**src/rtl/csr_file_irq.sv**
```systemverilog
// csr_file_irq: machine-mode CSR file with synchronised interrupt lines, direct/vectored mtvec and
// registered trap/mret fetch redirect. Define CSR_COUNTERS_EN to build the 64-bit mcycle/minstret.
module csr_file_irq #(
   parameter int unsigned     XLEN        = 32,
   parameter logic [XLEN-1:0] HART_ID     = '0,
   parameter logic [XLEN-1:0] MTVEC_RESET = '0,
   parameter int unsigned     SYNC_STAGES = 2
) (
   input  logic            clk,
   input  logic            rst,
   input  logic [11:0]     raddr,
   output logic [XLEN-1:0] rdata,
   output logic            rd_illegal,
   input  logic [11:0]     waddr,
   input  logic [XLEN-1:0] wdata,
   input  logic            csr_w,
   input  logic [1:0]      csr_wsc_mode,
   input  logic            trap,
   input  logic [XLEN-1:0] trap_cause,
   input  logic [XLEN-1:0] trap_pc,
   input  logic [XLEN-1:0] trap_tval,
   input  logic            mret,
   input  logic            instr_retire,
   input  logic            irq_ext,
   input  logic            irq_timer,
   input  logic            irq_soft,
   output logic            irq_req,
   output logic [4:0]      irq_code,
   output logic            redirect_valid,
   output logic [XLEN-1:0] redirect_pc,
   output logic [XLEN-1:0] mstatus
);

   localparam logic [11:0] A_MSTATUS   = 12'h300;
   localparam logic [11:0] A_MISA      = 12'h301;
   localparam logic [11:0] A_MIE       = 12'h304;
   localparam logic [11:0] A_MTVEC     = 12'h305;
   localparam logic [11:0] A_MSCRATCH  = 12'h340;
   localparam logic [11:0] A_MEPC      = 12'h341;
   localparam logic [11:0] A_MCAUSE    = 12'h342;
   localparam logic [11:0] A_MTVAL     = 12'h343;
   localparam logic [11:0] A_MIP       = 12'h344;
   localparam logic [11:0] A_MHARTID   = 12'hF14;
   localparam logic [11:0] A_MCYCLE    = 12'hB00;
   localparam logic [11:0] A_MCYCLEH   = 12'hB80;
   localparam logic [11:0] A_MINSTRET  = 12'hB02;
   localparam logic [11:0] A_MINSTRETH = 12'hB82;
   localparam logic [XLEN-1:0] MIE_MASK = 32'h0000_0888;

   logic                   mie_bit_q, mie_bit_d, mpie_q, mpie_d;
   logic [XLEN-1:0]        mie_q, mie_d, mtvec_q, mtvec_d, mscratch_q, mscratch_d;
   logic [XLEN-1:0]        mepc_q, mepc_d, mcause_q, mcause_d, mtval_q, mtval_d;
   logic [SYNC_STAGES-1:0] ext_sync_q, ext_sync_d, tmr_sync_q, tmr_sync_d, sw_sync_q, sw_sync_d;
   logic                   redirect_valid_q, redirect_valid_d;
   logic [XLEN-1:0]        redirect_pc_q, redirect_pc_d;
`ifdef CSR_COUNTERS_EN
   logic [63:0]            mcycle_q, mcycle_d, minstret_q, minstret_d;
`else
   logic                   unused_retire;
   assign unused_retire = instr_retire;
`endif

   logic [XLEN-1:0] mstatus_w, mip_w, pend_w, wval, mtvec_base;
   logic [XLEN:0]   rd_rd, wr_rd;
   logic            do_w;

   assign mstatus_w = {{(XLEN-13){1'b0}}, 2'b11, 3'b000, mpie_q, 3'b000, mie_bit_q, 3'b000};

   always_comb begin
      mip_w     = '0;
      mip_w[11] = ext_sync_q[SYNC_STAGES-1];
      mip_w[7]  = tmr_sync_q[SYNC_STAGES-1];
      mip_w[3]  = sw_sync_q[SYNC_STAGES-1];
   end

   // Returns {illegal, data} for one CSR address.
   function automatic logic [XLEN:0] csr_read(input logic [11:0] addr);
      logic [XLEN:0] r;
      r = '0;
      case (addr)
         A_MSTATUS:  r[XLEN-1:0] = mstatus_w;
         A_MISA:     r[XLEN-1:0] = 32'h4000_0100;
         A_MIE:      r[XLEN-1:0] = mie_q;
         A_MTVEC:    r[XLEN-1:0] = mtvec_q;
         A_MSCRATCH: r[XLEN-1:0] = mscratch_q;
         A_MEPC:     r[XLEN-1:0] = mepc_q;
         A_MCAUSE:   r[XLEN-1:0] = mcause_q;
         A_MTVAL:    r[XLEN-1:0] = mtval_q;
         A_MIP:      r[XLEN-1:0] = mip_w;
         A_MHARTID:  r[XLEN-1:0] = HART_ID;
`ifdef CSR_COUNTERS_EN
         A_MCYCLE:    r[XLEN-1:0] = mcycle_q[31:0];
         A_MCYCLEH:   r[XLEN-1:0] = mcycle_q[63:32];
         A_MINSTRET:  r[XLEN-1:0] = minstret_q[31:0];
         A_MINSTRETH: r[XLEN-1:0] = minstret_q[63:32];
`else
         A_MCYCLE, A_MCYCLEH, A_MINSTRET, A_MINSTRETH: r = '0;
`endif
         default:    r[XLEN] = 1'b1;
      endcase
      return r;
   endfunction

   assign rd_rd      = csr_read(raddr);
   assign rdata      = rd_rd[XLEN-1:0];
   assign rd_illegal = rd_rd[XLEN];
   assign wr_rd      = csr_read(waddr);
   assign do_w       = csr_w & ~trap & ~mret;
   assign mtvec_base = {mtvec_q[XLEN-1:2], 2'b00};

   always_comb begin
      case (csr_wsc_mode)
         2'b10:   wval = wr_rd[XLEN-1:0] | wdata;
         2'b11:   wval = wr_rd[XLEN-1:0] & ~wdata;
         default: wval = wdata;
      endcase
   end

   always_comb begin
      ext_sync_d       = (ext_sync_q << 1) | SYNC_STAGES'(irq_ext);
      tmr_sync_d       = (tmr_sync_q << 1) | SYNC_STAGES'(irq_timer);
      sw_sync_d        = (sw_sync_q << 1) | SYNC_STAGES'(irq_soft);
      mie_bit_d        = mie_bit_q;
      mpie_d           = mpie_q;
      mie_d            = mie_q;
      mtvec_d          = mtvec_q;
      mscratch_d       = mscratch_q;
      mepc_d           = mepc_q;
      mcause_d         = mcause_q;
      mtval_d          = mtval_q;
      redirect_valid_d = trap | mret;
      redirect_pc_d    = redirect_pc_q;
      if (trap) begin
         mepc_d    = {trap_pc[XLEN-1:2], 2'b00};
         mcause_d  = trap_cause;
         mtval_d   = trap_tval;
         mpie_d    = mie_bit_q;
         mie_bit_d = 1'b0;
         // Vectored mode only offsets interrupts; exceptions land on the base.
         if (mtvec_q[0] && trap_cause[XLEN-1])
            redirect_pc_d = mtvec_base + {{(XLEN-7){1'b0}}, trap_cause[4:0], 2'b00};
         else
            redirect_pc_d = mtvec_base;
      end else if (mret) begin
         mie_bit_d     = mpie_q;
         mpie_d        = 1'b1;
         redirect_pc_d = mepc_q;
      end else if (do_w) begin
         case (waddr)
            A_MSTATUS: begin
               mie_bit_d = wval[3];
               mpie_d    = wval[7];
            end
            A_MIE:      mie_d      = wval & MIE_MASK;
            A_MTVEC:    mtvec_d    = {wval[XLEN-1:2], wval[1] ? mtvec_q[1:0] : wval[1:0]};
            A_MSCRATCH: mscratch_d = wval;
            A_MEPC:     mepc_d     = {wval[XLEN-1:2], 2'b00};
            A_MCAUSE:   mcause_d   = wval;
            A_MTVAL:    mtval_d    = wval;
            default:    ;
         endcase
      end
   end

`ifdef CSR_COUNTERS_EN
   // A write to either half replaces that counter's increment for the cycle.
   always_comb begin
      mcycle_d   = mcycle_q + 64'd1;
      minstret_d = instr_retire ? minstret_q + 64'd1 : minstret_q;
      if (do_w) begin
         case (waddr)
            A_MCYCLE:    mcycle_d   = {mcycle_q[63:32], wval};
            A_MCYCLEH:   mcycle_d   = {wval, mcycle_q[31:0]};
            A_MINSTRET:  minstret_d = {minstret_q[63:32], wval};
            A_MINSTRETH: minstret_d = {wval, minstret_q[31:0]};
            default:     ;
         endcase
      end
   end

   always_ff @(posedge clk or posedge rst) begin
      if (rst) begin
         mcycle_q   <= '0;
         minstret_q <= '0;
      end else begin
         mcycle_q   <= mcycle_d;
         minstret_q <= minstret_d;
      end
   end
`endif

   always_ff @(posedge clk or posedge rst) begin
      if (rst) begin
         mie_bit_q        <= 1'b1;
         mpie_q           <= 1'b1;
         mie_q            <= MIE_MASK;
         mtvec_q          <= MTVEC_RESET;
         mscratch_q       <= '0;
         mepc_q           <= '0;
         mcause_q         <= '0;
         mtval_q          <= '0;
         ext_sync_q       <= '0;
         tmr_sync_q       <= '0;
         sw_sync_q        <= '0;
         redirect_valid_q <= 1'b0;
         redirect_pc_q    <= '0;
      end else begin
         mie_bit_q        <= mie_bit_d;
         mpie_q           <= mpie_d;
         mie_q            <= mie_d;
         mtvec_q          <= mtvec_d;
         mscratch_q       <= mscratch_d;
         mepc_q           <= mepc_d;
         mcause_q         <= mcause_d;
         mtval_q          <= mtval_d;
         ext_sync_q       <= ext_sync_d;
         tmr_sync_q       <= tmr_sync_d;
         sw_sync_q        <= sw_sync_d;
         redirect_valid_q <= redirect_valid_d;
         redirect_pc_q    <= redirect_pc_d;
      end
   end

   assign pend_w         = mip_w & mie_q;
   assign irq_req        = mie_bit_q & (|pend_w);
   assign irq_code       = !irq_req  ? 5'd0  :
                           pend_w[11] ? 5'd11 :
                           pend_w[3]  ? 5'd3  : 5'd7;
   assign redirect_valid = redirect_valid_q;
   assign redirect_pc    = redirect_pc_q;
   assign mstatus        = mstatus_w;

endmodule

```
**config.mk**
```make
export PLATFORM = asap7
export DESIGN_NAME = csr_file_irq
export DESIGN_NICKNAME = d
export VERILOG_FILES = /design/src/rtl/csr_file_irq.sv
export SDC_FILE = /design/constraint.sdc
export NUM_CORES = 1
export LEC_CHECK = 0
export ABC_CLOCK_PERIOD_IN_PS = 1558
export BUFFER_PORTS_ARGS = -buffer_cell BUFx2_ASAP7_75t_R
export CAP_MARGIN = 20
export CORE_MARGIN = 1
export CORE_UTILIZATION = 60
export CORNER = TC
export CTS_CLUSTER_SIZE = 14
export DETAILED_ROUTE_END_ITERATION = 10
export PLACE_DENSITY = 0.85
export SETUP_SLACK_MARGIN = 40.0
export SYNTH_ARGS = -nofsm -noshare
export SYNTH_HDL_FRONTEND = slang
export SYNTH_SLANG_ARGS = --single-unit
```
**constraint.sdc**
```tcl
# times in ps, capacitances in fF
create_clock -name clk -period 1558 [get_ports clk]
set_input_delay 155.8 -clock clk [delete_from_list [all_inputs] [get_ports clk]]
set_output_delay 155.8 -clock clk [all_outputs]
set_load 2 [all_outputs]
```
; Yosys cells after proc, flatten, opt, wreduce, memory -nomap -nowiden
; Cells that the tools add are included.
[totals]
reg_bits = 203
output_inout_bits = 104
word_cells = 103
[op_classes]
n_reduce_logical = 18
n_mux = 30
n_addsub = 1
bitwise_logic = 14
eq_ne = 26
[ops]
columns = op, n
row1 = $pmux W32 S9, 2
row2 = $mux W32, 15
row3 = $eq A12 B10 Y1 const B, 18
row4 = $pmux W32 S2, 1
row5 = $eq A12 B12 Y1 const B, 5
row6 = $add A32 B7 Y32, 1
row7 = $and A32 B32 Y32, 1
row8 = $not A32 Y32, 1
row9 = $or A32 B32 Y32, 1
row10 = $reduce_or A32 Y1, 1
row11 = $reduce_or A14 Y1, 1
row12 = $and A12 B12 Y12, 1
row13 = $reduce_and A4 Y1, 3
row14 = $reduce_bool A2 Y1, 5
row15 = $mux W1, 9
row16 = $reduce_and A3 Y1, 3
row17 = $mux W4, 2
row18 = $or A2 B1 Y2, 3
row19 = $reduce_bool A3 Y1, 2
row20 = $reduce_and A5 Y1, 1
row21 = $eq A2 B2 Y1 const B, 2
row22 = $and A1 B1 Y1, 3
row23 = $mux W3, 1
row24 = $not A1 Y1, 3
row25 = 4 further kinds, 4

; Depth between registers and ports, before layout
; Gate-level depths: netlist (run 1).
[depth]
ltp_word = 8
depth_mapped = 11
mapped_depth_nobuf = 10

; Worst setup path after synthesis (run 1)
; No wires, ideal clock.
[synth_timing]
path_kind = input-to-output
from = input port raddr[7]
to = output port rdata[30]
setup_slack_ps = 976.9
t_arrival_ps = 425.3
path_buffers = 1
cell_stages = 8
required_time_ps = 1402.2
path_cell_list = OR4x1 -> OR3x1 -> OR2x2 -> OR5x1 -> BUFx3 -> OA22x2 -> OA211x2 -> OAI21x1
[synth_between]
elab_chain_len = 2
word_cells_on_any_way = 10
[synth_rtl]
columns = item, line
row1 = "start, declared", 11  ; input logic [11:0] raddr,
row2 = $eq A12 B10 Y1, 80  ; case (addr)
row3 = $pmux W32 S9 *, 80
row4 = "end, declared", 12  ; output logic [XLEN-1:0] rdata,
; Every way passes the cells marked *; elsewhere a longest branch is shown, timed or not.

; Worst setup path after layout (run 1)
[layout_timing]
from = input port raddr[4]
to = output port rdata[30]
; The elaborated chain is that of the path after synthesis.

==> qor.txt, run 1 <==
Worst VDD drop: 0.000693 V
period utilisation layout: 43.0%
Power Dens Cells: 1360 mW/mm^2
CTS resizes: 0
DR iter-0 viols: 635
chip width: 20.4 um
crit path max fanout: 31
Die H: 20.4 um
CP Capture Type: output port
CP most frequent cell: BUFx2
core area: 331 um^2
Hold-fix buffers, CTS: 0
Yosys reg bits: 199
CP peak stage delay: 50 ps
Clock Skews: 7.20 ps
PortBufs: 230
RSZ-0062 raised after global routing: no
Inst Count DP: 2,004
WL final: 5940 um
# nets final: 2,053
# DRC: 0
flop-to-flop setup slack: 1141 ps
WP buf/inv: 3
fillers: 1,760
ANT nets after route: 0
WL/cell: 2.92 um
WP data required: 1402 ps
CP Class: in -> out
vias in the first global route: 15.5k
M2 WL: 1610 um
Vias/cell: 8.64
Avg Inst Size Synth: 0.131 um^2
maxcap violations: 0
Setup WS pre-CTS: 896 ps
WHS: 46.1 ps
Critical R2R Capture: redirect_pc[19]
first-pass GRT wire length: 8690 um
cts bufs inserted: 17
ant diodes: 0
top cell type's share of synthesized area: 37.3%
post-synthesis adder-cell area fraction: 0.296%
slew at the pin closest to its max-slew limit: 261 ps
xor and xnor area share after synthesis: 2.22%
post-synthesis sequential area ratio: 37.3%
CP startpoint kind: input pin
final hold vios: 0
root buf cell: BUFx4
synth unique cells: 40
worst setup path start: raddr[4]
Final WS setup: 889 ps
Tot GR Track Use: 17.0%
Leak: 170 nW
f_max: 1.49 GHz
Mapped Cells: 1,544
via count: 17.6k
# rows: 67
Rel. slew slack: 18.4%
M3 wire length: 2740 um
status: finished, final reports clean
Simple-Gate Fraction of Synth Area: 21.3%
CTS tree: built
area leader, netlist: DFFASRHQNx1
clock latency on the worst-skew pair: 90 ps
Final TNS setup: 0 ps
synthesized cell area: 202 um^2
HP Class: reg -> reg
Longest Clk Path Bufs: 2
area delta synth->final: 12.7%
Worst Path Arrival: 514 ps
HPWL Detailed: 3980 um
Starting Density: 61.0%
clk slew on worst S/H paths: 19 ps
Final Power: 0.000309 W
clock sinks: 199
die area: 414 um^2
I/O Pins: 267
fraction of layout cells with a size suffix above 1: 32.1%
M4 WL: 1310 um
final std cells w/o fill: 2,033
largest family of logic cells by synthesized area: compound AO/OA/AOI/OAI gates
GRT overflow: 0
number of synthesis warnings: 1
synth top area cells: DFFASRHQNx1 37%, AO21x1 5.0%, BUFx2 4.8%
Tmin final: 669 ps
Compound-Gate Fraction of Synth Area: 27.9%
pin count of the biggest net entering global routing: 104
Hold Path End: ext_sync_q[1]
Worst R2R Start: mtvec_q[2]
Pre-antenna DRT Iters: 5
CP max stage cell: BUFx3
post-CTS setup buffers: 0
crit path cell chain: BUFx2 -> OR4x1 -> OR3x1 -> OR2x2 -> OR5x1 -> BUFx3 -> OA22x2 -> OA211x2 -> OAI21x1 -> BUFx2
Top Layer Used: M7
CP top delay family: simple AND/OR/NAND/NOR gates
final setup violation count: 0
Max Slew Vio Count: 0
RePlAce Congestion: 0.628
Worst R2R Path Depth: 10
Hold Crit Start: ext_sync_q[0]
worst hold path depth: 1
H-tree depth: 4
-- cells in the mapped netlist --
master       instances
INVx1              185
OR2x2               18
AO21x1             115
AND5x1               3
OR5x1                5
BUFx6f               3
INVx2               39
MAJx2                3
AO221x1             42
DFFASRHQNx1        199
OAI22x1             13
AND3x1              51
NAND2x1             96
OR4x1               83
AND4x1              32
TIELOx1              1
BUFx2              134
NOR2x2               3
FAx1                 1
AOI22x1              3
TIEHIx1              1
OA222x2             32
BUFx3               16
AO221x2              4
NOR3x1               1
AOI211x1             3
OA211x2             36
OA21x2              81
XNOR2x2             28
AOI221x1             8
AO21x2              16
AND2x2              20
AOI21x1             28
AO222x2             12
AO22x1              29
NOR2x1              97
AO32x1               1
OA22x2              37
OR3x1               59
OAI21x1              6
-- routing by layer --
metal / vias to the layer above / track usage, %
M1: 5914 / -
M2: 8984 / 38.5
M3: 2296 / 33.6
M4: 353 / 7.27
M5: 16 / 4.52
M6: 4 / 0
M7: - / 0
-- worst register-to-register path: stages, from the launching register on --
cell and delay [ps]:
DFFASRHQNx1 75, INVx1 26, AND2x2 26, FAx1 21
INVx1 22, MAJx2 28, MAJx2 28, MAJx2 55
AND3x1 57, XNOR2x2 39, AOI221x1 14
-- cells in the final DEF (no fill, tap or decap), drive strengths merged, types with 36 or more instances in the layout --
master / n
AO21: 131
AND3: 51
NOR2: 100
NAND2: 96
TIEHI: 201
OA22: 37
OR4: 83
DFFASRHQN: 199
INV: 233
BUF: 268
OA211: 36
OA21: 81
OR3: 59
AO221: 46
-- power by group --
| group | switching [W] | internal (W) |
|---|---|---|
| Clock | 0.0000573 | 0.0000510 |
| Combinational | 0.0000358 | 0.0000262 |
| Sequential | 0.00000921 | 0.000129 |
| Total | 0.000102 | 0.000207 |
-- stage by stage --
stage               cell area (um^2)  util [%]
finish                           228      68.8
global placement                 223      67.4
CTS                              228      68.8
global route                     228      68.8
detailed placement               223      67.4
floorplan                        212         -
-- kinds of logic (layout without fill, tap and decap cells) --
family,after synthesis,in the layout
and+or+nand+nor,468,468
other,2,232
adders and majority gates,4,4
DFF,199,199
buffers and inverters,377,502
AOI/OAI and AO/OA,466,466
xor gates and xnor gates,28,28
-- state kept, by name (all words and copies together), names as in the netlist --
signal,cells
tmr_sync_q,2
sw_sync_q,2
mtvec_q,31
mcause_q,32
redirect_valid,1
mtval_q,32
mie_q,3
ext_sync_q,2
mscratch_q,32
mie_bit_q,1
mpie_q,1
redirect_pc,30
mepc_q,30
-- area by class of cell --
type | instances | area (um^2) | share of cell area, %
clock inverters | 10 | 1.12 | 0.493
clock buffers | 19 | 3.62 | 1.59
inverters | 224 | 10.4 | 4.58
flip-flops and latches | 199 | 75.4 | 33.1
well taps | 134 | 3.91 | 1.72
tie cells | 232 | 10.1 | 4.45
repair buffers | 249 | 18.6 | 8.15
multi-input cells | 966 | 105 | 45.9
-- how the worst max path moves through the flow --
stage / endpoint / slack (ps) / cells past startpoint
CTS: rdata[8] / 896 / 9
global placement: rdata[30] / 896 / 10
finish: rdata[30] / 889 / 10
detailed placement: rdata[30] / 896 / 10
floorplan: mie_bit_q / 639 / 1
global route: rdata[30] / 884 / 10
No activity file was read; power rests on OpenSTA's default activity.
==> inputs of run 2 (changes only) <==
--- a/config.mk
+++ b/config.mk
@@ -5,15 +5,15 @@
 export SDC_FILE = /design/constraint.sdc
 export NUM_CORES = 1
 export LEC_CHECK = 0
-export ABC_CLOCK_PERIOD_IN_PS = 1558
+export ABC_CLOCK_PERIOD_IN_PS = 574
 export BUFFER_PORTS_ARGS = -buffer_cell BUFx2_ASAP7_75t_R
 export CAP_MARGIN = 20
 export CORE_MARGIN = 1
-export CORE_UTILIZATION = 60
+export CORE_UTILIZATION = 52
 export CORNER = TC
 export CTS_CLUSTER_SIZE = 14
 export DETAILED_ROUTE_END_ITERATION = 10
-export PLACE_DENSITY = 0.85
+export PLACE_DENSITY = 0.79
 export SETUP_SLACK_MARGIN = 40.0
 export SYNTH_ARGS = -nofsm -noshare
 export SYNTH_HDL_FRONTEND = slang
==> constraint.sdc (replaced) <==
# times in ps, capacitances in fF
create_clock -name clk -period 574 [get_ports clk]
set_input_delay 57.4 -clock clk [delete_from_list [all_inputs] [get_ports clk]]
set_output_delay 57.4 -clock clk [all_outputs]
set_load 2 [all_outputs]
==> run 2 against run 1 <==
Routed wire length increased by 3.6%. Worst hold slack got worse by 43 ps. Sequential share of layout area is 1.2 points lower. Die area increased by 14%. Sequential power rose to 2.7 times the previous value. Critical path type unchanged. Critical endpoint is now rdata[6]. Largest cell class unchanged.
==> qor.txt, run 2 (same netlist as run 1, synthesis figures left out) <==
most frequent cells in the layout: 303 x BUFx2, 201 x TIEHIx1, 199 x DFFASRHQNx1 (was 230 x BUFx2, 201 x TIEHIx1, 199 x DFFASRHQNx1)
Longest Clk Path Bufs: 2 (unchanged)
Worst Path Arrival: 434 ps (was 514 ps)
chip width: 21.7 um (was 20.4 um)
fraction of layout cells with a size suffix above 1: 35.0% (was 32.1%)
f_max: 2.03 GHz
Setup WS pre-CTS: 78.5 ps (was 896 ps)
cts bufs inserted: 17 (unchanged)
WL/cell: 2.89 um (was 2.92 um)
CP Class: in -> out (unchanged)
RSZ-0062 raised after global routing: no (unchanged)
core area: 382 um^2 (was 331 um^2)
WL final: 6160 um (was 5940 um)
slew at the pin closest to its max-slew limit: 218 ps (was 261 ps)
CP max stage cell: OR3x1 (was BUFx3)
vias in the first global route: 15.6k (was 15.5k)
# DRC: 0 (unchanged)
crit path cell chain: BUFx2 -> OR4x1 -> OR3x1 -> OR2x2 -> OR3x1 -> BUFx3 -> OA222x2 -> NAND2x1 -> BUFx2 (was BUFx2 -> OR4x1 -> OR3x1 -> OR2x2 -> OR5x1 -> BUFx3 -> OA22x2 -> OA211x2 -> OAI21x1 -> BUFx2)
CP startpoint kind: input pin (unchanged)
H-tree depth: 4 (unchanged)
CTS tree: built (unchanged)
HPWL Detailed: 4280 um (was 3980 um)
status: finished, final reports clean (unchanged)
CP peak stage delay: 84 ps (was 50 ps)
Clock Skews: 7.44 ps (was 7.20 ps)
Tmin final: 492 ps
first-pass GRT wire length: 9000 um (was 8690 um)
most common library cell in the layout ignoring fill and taps: BUFx2 (unchanged)
area delta synth->final: 16.9% (was 12.7%)
clock sinks: 199 (unchanged)
WP data required: 517 ps (was 1402 ps)
via count: 17.9k (was 17.6k)
HP Class: in -> reg (was reg -> reg)
# nets final: 2,137 (was 2,053)
Pre-antenna DRT Iters: 4 (was 5)
Leak: 178 nW (was 170 nW)
fillers: 2,008 (was 1,760)
final hold vios: 0 (unchanged)
Die H: 21.7 um (was 20.4 um)
final setup violation count: 0 (unchanged)
crit path max fanout: 16 (was 31)
clock latency on the worst-skew pair: 92 ps (was 90 ps)
# rows: 72 (was 67)
Worst VDD drop: 0.00192 V (was 0.000693 V)
PortBufs: 230 (unchanged)
Power Dens Cells: 3730 mW/mm^2 (was 1360 mW/mm^2)
RePlAce Congestion: 0.633 (was 0.628)
post-CTS setup buffers: 0 (unchanged)
GRT overflow: 0 (unchanged)
period utilisation layout: 85.7%
CP Capture Type: output port (unchanged)
ant diodes: 0 (unchanged)
Tot GR Track Use: 15.3% (was 17.0%)
die area: 471 um^2 (was 414 um^2)
Max Slew Vio Count: 0 (unchanged)
Final WS setup: 82.3 ps (was 889 ps)
ANT nets after route: 0 (unchanged)
maxcap violations: 0 (unchanged)
Starting Density: 52.9% (was 61.0%)
clk slew on worst S/H paths: 21 ps (was 19 ps)
Vias/cell: 8.42 (was 8.64)
DR iter-0 viols: 745 (was 635)
I/O Pins: 267 (unchanged)
root buf cell: BUFx4 (unchanged)
Largest regs: mcause_q x32, mscratch_q x32, mtval_q x32 (unchanged)
Rel. slew slack: 31.8% (was 18.4%)
pin count of the biggest net entering global routing: 105 (was 104)
Final TNS setup: 0 ps (unchanged)
run 2: cell types whose count changed in the layout (fill, tap and decap cells not counted), sizes merged:
cell / change
CKINVDC: +6
BUF: +83
INV: -2
run 2: power by group:
| part | leakage (nW) | switching, W | internal, W |
|---|---|---|---|
| logic | 134 | 0.0000999 | 0.0000779 |
| registers | 36.3 | 0.0000249 | 0.000351 |
| clock network | 7.36 | 0.000180 | 0.000147 |
run 2: cell type report:
| class | instances | area [um^2] | area share, % |
|---|---|---|---|
| Multi-Input combinational cell | 966 | 105 | 44.3 |
| Sequential cell | 199 | 75.4 | 31.9 |
| Timing Repair Buffer | 333 | 24.8 | 10.5 |
| Inverter | 224 | 10.4 | 4.42 |
| Tie cell | 232 | 10.1 | 4.30 |
| Tap cell | 144 | 4.20 | 1.78 |
| Clock buffer | 18 | 3.57 | 1.51 |
| Clock inverter | 14 | 3.05 | 1.29 |
run 2: final timing paths:
path / start / end / slack [ps] / cells after the start
min in group asynchronous: rst / redirect_valid / 18 / 4
setup / recovery: raddr[4] / rdata[6] / 82 / 9
hold reg to reg: ext_sync_q[0] / ext_sync_q[1] / 41 / 1
max in group asynchronous: rst / redirect_pc[11] / 392 / 5
hold / removal: trap_cause[26] / mcause_q[26] / 3 / 4
setup reg to reg: mtvec_q[2] / redirect_pc[27] / 157 / 10
run 2: routing by layer:
metal / part of all wire [%] / up-vias / track usage [%] / wire length, um
M7: 0 / - / 0 / 0
M6: 0 / 0 / 0 / 0
M5: 4.9 / 0 / 5.14 / 300
M4: 18 / 271 / 5.63 / 1140
M3: 46 / 2082 / 29.5 / 2860
M2: 30 / 9491 / 35.3 / 1860
M1: - / 6085 / - / -
run 2: what timing repair did:
item	4_1_cts	5_1_grt
hold buffers	58	16
endpoints found under the hold margin	95	16
resized for setup	0	0
run 2: through the flow:
step	hold slack (ps)	util, %	cell area [um^2]	power (W)	instances
6_report	3.43	61.8	236	0.000881	2130
5_1_grt	0.0512	61.8	236	0.000899	2130
4_1_cts	0.121	61.5	235	0.000873	2114
3_5_place_dp	47.3	58.7	224	0.000550	2024
3_3_place_gp	46.7	58.7	224	0.000548	2024
2_1_floorplan	46.6	-	212	0.000505	1774
run 2: critical path, delay by kind of cell:
| kind | cells | cell delay [ps] |
|---|---|---|
| simple gates | 5 | 217 |
| buf+inv | 3 | 101 |
| compound gates | 1 | 43 |
